`src/rtl/page_qbank.sv`:
```
// Bank of NCH independent {data, end-of-stream} circular-buffer queues with registered heads.
// Define PAGE_QBANK_STATS_EN to add per-channel high-water-mark outputs (hwm) and stats_clr.
module page_qbank #(
  parameter int NCH   = 4,
  parameter int W     = 16,
  parameter int DEPTH = 16,
  parameter int SLACK = 0,
  parameter int CW    = $clog2(DEPTH + 1)
) (
  input  logic             clock,
  input  logic             reset,
  input  logic [NCH*W-1:0] qin_d,
  input  logic [NCH-1:0]   qin_e,
  input  logic [NCH-1:0]   qin_v,
  output logic [NCH-1:0]   qin_b,
  output logic [NCH*W-1:0] qout_d,
  output logic [NCH-1:0]   qout_e,
  output logic [NCH-1:0]   qout_v,
  input  logic [NCH-1:0]   qout_b,
  output logic [NCH-1:0]   ovf,
  output logic [NCH*8-1:0] eos_cnt
`ifdef PAGE_QBANK_STATS_EN
  ,
  output logic [NCH*CW-1:0] hwm,
  input  logic              stats_clr
`endif
);

  localparam int PW = (DEPTH > 1) ? $clog2(DEPTH) : 1;
  localparam logic [CW-1:0] FULL_CNT = CW'(DEPTH);
  localparam logic [CW-1:0] BP_CNT   = CW'(DEPTH - SLACK);

  for (genvar i = 0; i < NCH; i++) begin : gCh
    logic [W:0]    mem [DEPTH];
    logic [PW-1:0] wrPtr, rdPtr, nextRd;
    logic [CW-1:0] count, nextCount;
    logic [W-1:0]  headD;
    logic          headE;
    logic          qinB, ovfR;
    logic [7:0]    eosR;
    logic          full, push, pop;
    logic [W:0]    inTok, nextHead;

    assign full      = (count == FULL_CNT);
    assign pop       = (count != '0) && !qout_b[i];
    assign push      = qin_v[i] && (!full || pop);
    assign nextCount = count + CW'(push) - CW'(pop);
    assign nextRd    = rdPtr + PW'(pop);
    assign inTok     = {qin_e[i], qin_d[i*W +: W]};

    // The incoming token becomes the head directly when it lands in the slot the
    // read pointer is about to point at; otherwise the head comes from storage.
    always_comb begin
      nextHead = '0;
      if (nextCount != '0) begin
        if (push && (wrPtr == nextRd)) nextHead = inTok;
        else                           nextHead = mem[nextRd];
      end
    end

    always_ff @(posedge clock or negedge reset) begin
      if (!reset) begin
        count <= '0;
        wrPtr <= '0;
        rdPtr <= '0;
        headD <= '0;
        headE <= 1'b0;
        qinB  <= 1'b0;
        ovfR  <= 1'b0;
        eosR  <= '0;
      end else begin
        count <= nextCount;
        wrPtr <= wrPtr + PW'(push);
        rdPtr <= nextRd;
        headD <= nextHead[W-1:0];
        headE <= nextHead[W];
        qinB  <= (nextCount >= BP_CNT);
        if (qin_v[i] && full && !pop) ovfR <= 1'b1;
        if (pop && headE)             eosR <= eosR + 8'd1;
      end
    end

    always_ff @(posedge clock) begin
      if (push) mem[wrPtr] <= inTok;
    end

    assign qin_b[i]          = qinB;
    assign qout_d[i*W +: W]  = headD;
    assign qout_e[i]         = headE;
    assign qout_v[i]         = (count != '0);
    assign ovf[i]            = ovfR;
    assign eos_cnt[i*8 +: 8] = eosR;

`ifdef PAGE_QBANK_STATS_EN
    logic [CW-1:0] hwmR;

    always_ff @(posedge clock or negedge reset) begin
      if (!reset)                 hwmR <= '0;
      else if (stats_clr)         hwmR <= count;
      else if (nextCount > hwmR)  hwmR <= nextCount;
    end

    assign hwm[i*CW +: CW] = hwmR;
`endif
  end

endmodule

```
`config.mk`:
```
export PLATFORM = asap7
export DESIGN_NAME = page_qbank
export DESIGN_NICKNAME = d
export VERILOG_FILES = /design/src/rtl/page_qbank.sv
export SDC_FILE = /design/constraint.sdc
export NUM_CORES = 2
export LEC_CHECK = 0
export CORE_UTILIZATION = 50
export CORNER = TC
export DETAILED_ROUTE_END_ITERATION = 8
export DONT_BUFFER_PORTS = 1
export GPL_TIMING_DRIVEN = 0
export PLACE_DENSITY = 0.65
export SYNTH_ARGS = -nofsm -noshare
export SYNTH_HDL_FRONTEND = slang
export SYNTH_SLANG_ARGS = --single-unit
```
`constraint.sdc`:
```
# times in ps, capacitances in fF
create_clock -name clock -period 570 [get_ports clock]
set_input_delay 0 -clock clock [delete_from_list [all_inputs] [get_ports clock]]
set_output_delay 0 -clock clock [all_outputs]
set_load 0.5 [all_outputs]
```
After elaboration in Yosys (flattened, before gate mapping):

Memory sizes are Yosys's and may differ from the RTL's.
Cells that the tools add are included.

* $add $sub $neg: 20
* mux-type cells: 16
* reduce and logical (&&, ||, !) cells: 48
* order comparisons: 4
* equality and inequality tests: 8

Operators by type and width (count)
* two-way mux 17 bit: 8
* nonzero test 5 bit: 8
* adder 4 x 1 -> 4 bit: 8
* adder 8 x 1 -> 8 bit, second input constant: 4
* logical AND 1 bit: 24
* adder 5 x 1 -> 5 bit: 4
* equality test 5 bit, second input constant: 4
* greater-or-equal comparator 5 bit, second input constant: 4
* subtractor 5 x 1 -> 5 bit: 4
* equality test 4 bit: 4
* zero test 1 bit: 12
* two-way mux 1 bit: 8
* logical OR 1 bit: 4

* bits in registers: 160
* input bits: 78
* output and inout bits: 112
* memories: 4
* memory bits (writable): 1088
* logic and storage cells: 132

Memory list
* gCh[0].mem: depth 16, width 17, read ports 1, clocked after memory_dff 0, write ports 1, RTL line 34 `logic [W:0] mem [DEPTH];`
* gCh[1].mem: depth 16, width 17, read ports 1, clocked after memory_dff 0, write ports 1, RTL line 34
* gCh[2].mem: depth 16, width 17, read ports 1, clocked after memory_dff 0, write ports 1, RTL line 34
* gCh[3].mem: depth 16, width 17, read ports 1, clocked after memory_dff 0, write ports 1, RTL line 34

Depth between registers and ports, before layout:

* depth in word-level cells: 8
* mapped depth: 16
* depth with buffers taken out: 13

Worst setup path before layout:

No wires, ideal clock.

* path type: flip-flop to flip-flop
* start: register gCh[2].count[1]
* end: register gCh[2].headD[10]
* buffers on the path: 3
* cell stages (with the launch flop): 16
* setup slack: 55.2 ps
* data required time: 561.5 ps
* library setup time: 8.5 ps
* arrival time: 506.3 ps
* cells stage by stage: DFFASRHQNx1 BUFx4f AND2x2 AND5x1 OR2x2 BUFx2 OA21x2 NOR2x1 FAx1 AND3x1 INVx1 AND2x2 XNOR2x2 OR5x1 BUFx2 OA211x2

* longest elaborated chain between the ends: 8

Ends and longest elaborated chain
* start, declared: RTL line 36 `logic [CW-1:0] count, nextCount;`
* start signal, assigned: RTL line 72 `count <= nextCount;`
* equality test 5 bit / nonzero test 5 bit (equally long branches): RTL line 44, 45
* zero test 1 bit / logical AND 1 bit (equally long branches): RTL line 46, 45
* logical OR 1 bit: RTL line 46 `assign push = qin_v[i] && (!full || pop);`
* logical AND 1 bit: RTL line 46
* adder 5 x 1 -> 5 bit: RTL line 47 `assign nextCount = count + CW'(push) - CW'(pop);`
* subtractor 5 x 1 -> 5 bit (*): RTL line 47
* via gCh[2].nextCount[4]: RTL line 36
* nonzero test 5 bit (*): RTL line 55 `if (nextCount != '0) begin`
* two-way mux 17 bit (*): RTL line 55
* via gCh[2].nextHead[10]: RTL line 42 `logic [W:0] inTok, nextHead;`
* end signal, assigned: RTL line 75 `headD <= nextHead[W-1:0];`
* end, declared: RTL line 37 `logic [W-1:0] headD;`

The timed path passes the listed nets; every way through them passes the cells marked *.
A chain may end at the register's enable or synchronous reset.

Worst setup path in the final report:

* start: register gCh[3].count[0]
* end: register gCh[3].headD[12]

* longest elaborated chain between the ends: 8

Ends and longest elaborated chain (RTL line)
* start, declared: 36
* start signal, assigned: 72
* equality test 5 bit / nonzero test 5 bit (equally long branches): 44, 45
* zero test 1 bit / logical AND 1 bit (equally long branches): 46, 45
* logical OR 1 bit: 46
* logical AND 1 bit: 46
* adder 5 x 1 -> 5 bit: 47
* subtractor 5 x 1 -> 5 bit (*): 47
* via gCh[3].nextCount[4]: 36
* nonzero test 5 bit (*): 55
* two-way mux 17 bit (*): 55
* via gCh[3].nextHead[12]: 42
* end signal, assigned: 75
* end, declared: 37

Marked as above.

==> qor.txt <==
========================================================================================================
Top-Level Pins                                                                                       190
Initial Utilization                                                                                50.3%
Fillers                                                                                            8,324
Worst slew pin tran                                                                               195 ps
Max cap viols                                                                                          0
Worst-Skew Late Latency                                                                           110 ps
Max Fclk                                                                                        1.80 GHz
VDD IR max                                                                                       4.98 mV
Pin count of the biggest net entering global routing                                                 149
Area taken by multi-input logic gates                                                            399 µm²
Largest area contributor in the synthesized netlist                                         DFFHQNx1_ASAP7_75t_R
Netlist cell types                                                                                    47
Required @ worst endpoint                                                                         664 ps
Area of the die                                                                                 1820 µm²
Total routing usage reported by global routing                                                     12.9%
Drt wl/cell                                                                                      2.82 µm
Post-detailed-placement cell area                                                                846 µm²
Standard cell core area                                                                         1650 µm²
Ant. Diodes                                                                                            0
Synthesized-area fraction occupied by ao, oa, aoi and oai cells                                    29.6%
Critical R2R Launch                                                                         gCh[3].count[0]
Most instantiated library cell after synthesis                                              DFFHQNx1_ASAP7_75t_R
Power density over the cells                                                                16,100 nW/µm²
Row count                                                                                            150
# setup viols final                                                                                    0
Max-slew violation total from the final report                                                         0
DRC                                                                                                    0
Worst setup SP type                                                                            flip-flop
FF-to-FF End                                                                                gCh[3].headD[12]
WL final                                                                                         20.1 mm
Clock tree from TritonCTS                                                                          built
Worst rel slew slack                                                                               38.9%
Fraction of the mapped netlist area in simple logic gates                                          16.8%
RSZ-0062 raised after global routing                                                               false
Crit Path Max Fanout                                                                                  10
Setup TNS                                                                                           0 ps
Total count of hold-check failures in the final report                                                 0
Worst-case clock skew                                                                            13.6 ps
Dominant combinational cell family by area after synthesis                                  compound AO/OA/AOI/OAI gates
Detailed-route vias per instance                                                                    8.26
Clock buffers created by TritonCTS                                                                    71
Register-to-register setup slack                                                                   15 ps
Via count of the first global-routing pass                                                        52,100
Critical path arrival                                                                             649 ps
Die width                                                                                        42.7 µm
Fraction of layout cells with a size suffix above 1                                                43.9%
Share of the clock period used by the worst path                                                   97.4%
Weighted congestion reported at the end of routability-driven placement                            0.590
Outcome                                                                                     finished, final reports clean
Share of the synthesized netlist area taken by xor and xnor gates                                  1.72%
Final total power                                                                              14,900 µW
Root Buffer                                                                                 BUFx8_ASAP7_75t_R
Synthesized instance count                                                                         5,818
Syn_area_per_cell                                                                              0.142 µm²
Primary FF master, synth                                                                    DFFHQNx1_ASAP7_75t_R
Top cells by area in the synthesized netlist                                                DFFHQNx1_ASAP7_75t_R, OA21x2_ASAP7_75t_R, NAND2x1_ASAP7_75t_R
Maximum root-to-sink buffer count                                                                      3
Crit path kind                                                                                reg -> reg
Max H-tree Level                                                                                       3
Placed wire-length estimate after detailed placement                                             14.4 mm
PnR worst setup slack                                                                            14.6 ps
Grt total ovfl                                                                                         0
Register area share after synthesis                                                                45.5%
Number of buffer cells added on primary ports                                                          0
Sequential cell area                                                                             376 µm²
Reg2reg path depth                                                                                    16
Adder-cell area share of the yosys netlist                                                       0.0986%
Post-CTS clock slew at the launch and capture registers of the worst setup and hold paths          20 ps
Number of nets in the layout                                                                       6,752
P&R area growth vs syn                                                                             11.5%
Synth top cells by count                                                                    DFFHQNx1_ASAP7_75t_R, OA21x2_ASAP7_75t_R, NAND2x1_ASAP7_75t_R
Global-route wire length before repair                                                           29.9 mm
Starting DRT DRC Count                                                                             1,204
Worst Setup End Kind                                                                           flip-flop
Leakage power                                                                                   0.740 µW
Pre-antenna DRT Iters                                                                                  6
Post-route minimum period                                                                         555 ps
Residual antenna-violating net count after detailed routing                                            0
Launching element of the worst setup path                                                   gCh[3].count[0]
CTS sink count                                                                                     1,244
Floorplan die height                                                                             42.7 µm
Synth warn                                                                                             1
Cell area after synthesis                                                                        828 µm²
Via count of the routed design                                                                    58,700
Area share of the leading cell type in the synthesized netlist                                     38.3%
Async S/R FF share, synth                                                                          12.5%
Area of all placed cells without fillers                                                         923 µm²
Path type of the worst min-delay path                                                        in -> async
Minimum setup slack after placement                                                              8.86 ps
Number of register bits inferred by synthesis                                                      1,244
========================================================================================================
## timing repair
item,in CTS,in global routing
cloned,0,0
hold buffers,622,1
pin swaps,1,2
setup buffers,0,1
endpoints found under the hold margin,1372,24
endpoints found under the setup margin,6,40
## critical path, stage by stage (launching register included)
cell and delay (ps):
DFFASRHQNx1_ASAP7_75t_R 79, AND5x2_ASAP7_75t_R 54, BUFx6f_ASAP7_75t_R 26, OR2x2_ASAP7_75t_R 27
NOR2x2_ASAP7_75t_R 10, BUFx2_ASAP7_75t_R 24, AOI21x1_ASAP7_75t_R 17, OR2x2_ASAP7_75t_R 25
FAx1_ASAP7_75t_R 19, INVx1_ASAP7_75t_R 21, AND4x1_ASAP7_75t_R 32, INVx1_ASAP7_75t_R 8
AND2x2_ASAP7_75t_R 20, XNOR2x2_ASAP7_75t_R 27, OR5x2_ASAP7_75t_R 64, BUFx3_ASAP7_75t_R 35
OA211x2_ASAP7_75t_R 43
## per-layer routing
layer | vias to the layer above | routed length, µm | track usage (%) | part of all wire [%]
M2 | 33600 | 8140 | 32.0 | 41
M1 | 21800 | - | - | -
M7 | - | 0 | 0 | 0
M4 | 252 | 1730 | 2.26 | 8.6
M5 | 0 | 299 | 1.41 | 1.5
M6 | 0 | 0 | 0 | 0
M3 | 3097 | 9900 | 26.8 | 49
## layout by cell type (no fill, tap or decap), types with 17 or more instances in the layout
cell type	n
BUFx3_ASAP7_75t_R	19
AND2x2_ASAP7_75t_R	50
OAI21x1_ASAP7_75t_R	71
NOR2x1_ASAP7_75t_R	239
DFFHQNx1_ASAP7_75t_R	1088
OA22x2_ASAP7_75t_R	116
AO21x1_ASAP7_75t_R	284
TIEHIx1_ASAP7_75t_R	156
AOI221x1_ASAP7_75t_R	31
AND3x1_ASAP7_75t_R	43
OAI22x1_ASAP7_75t_R	51
DFFASRHQNx1_ASAP7_75t_R	156
OR2x2_ASAP7_75t_R	136
OA222x2_ASAP7_75t_R	81
NAND2x1_ASAP7_75t_R	954
AO22x1_ASAP7_75t_R	35
OA21x2_ASAP7_75t_R	1046
INVx1_ASAP7_75t_R	240
AOI211x1_ASAP7_75t_R	17
XNOR2x2_ASAP7_75t_R	76
BUFx2_ASAP7_75t_R	1144
BUFx16f_ASAP7_75t_R	64
OR3x1_ASAP7_75t_R	85
OA211x2_ASAP7_75t_R	114
AO221x1_ASAP7_75t_R	179
AOI21x1_ASAP7_75t_R	23
AO32x1_ASAP7_75t_R	68
## stage by stage
step / hold slack [ps] / instances / util (%)
3_5_place_dp: -13.0 / 6349 / 51.3
3_3_place_gp: -15.2 / 6349 / 51.3
5_1_grt: 2.56 / 7103 / 56.1
2_1_floorplan: -21.2 / 5973 / -
6_report: 11.7 / 7103 / 56.1
4_1_cts: 0.684 / 7101 / 56.0
## flip-flops by register name, indices dropped and copies added, names as in the netlist
register and cells:
gCh.ovfR 4, gCh.mem 1088, gCh.headD 64, gCh.rdPtr 16, gCh.wrPtr 16, gCh.count 20
gCh.headE 4, gCh.eosR 32
## final cells by class
cell class	instances	area share, %
Multi-Input combinational cell	3780	43.3
Sequential cell	1244	40.8
Timing Repair Buffer	626	5.05
Buffer	546	4.47
Clock buffer	102	2.90
Tap cell	376	1.19
Inverter	245	1.17
Tie cell	156	0.739
Clock inverter	28	0.441
## kinds of logic after synthesis
kind of cell / after synthesis
AOI/OAI and AO/OA: 2131
xor gates and xnor gates: 88
adders and majority gates: 4
buffers and inverters: 793
DFF: 1244
other: 1
and+or+nand+nor: 1557
## power breakdown
group	internal, µW	total [µW]	switching (µW)
clock	1010	1970	957
combinational	3900	7020	3120
sequential	4960	5880	912
total	9880	14900	4990
## how the worst max path moves through the flow
stage,endpoint,slack [ps],cells after the start
after floorplan,gCh[2].headD[10],55,15
after global placement,gCh[2].headD[9],8,15
after detailed placement,gCh[2].headD[8],9,15
after CTS,gCh[2].headD[12],4,15
after global routing,gCh[2].headD[14],1,14
final,gCh[3].headD[12],15,16
(Power assumes the default switching activity.)
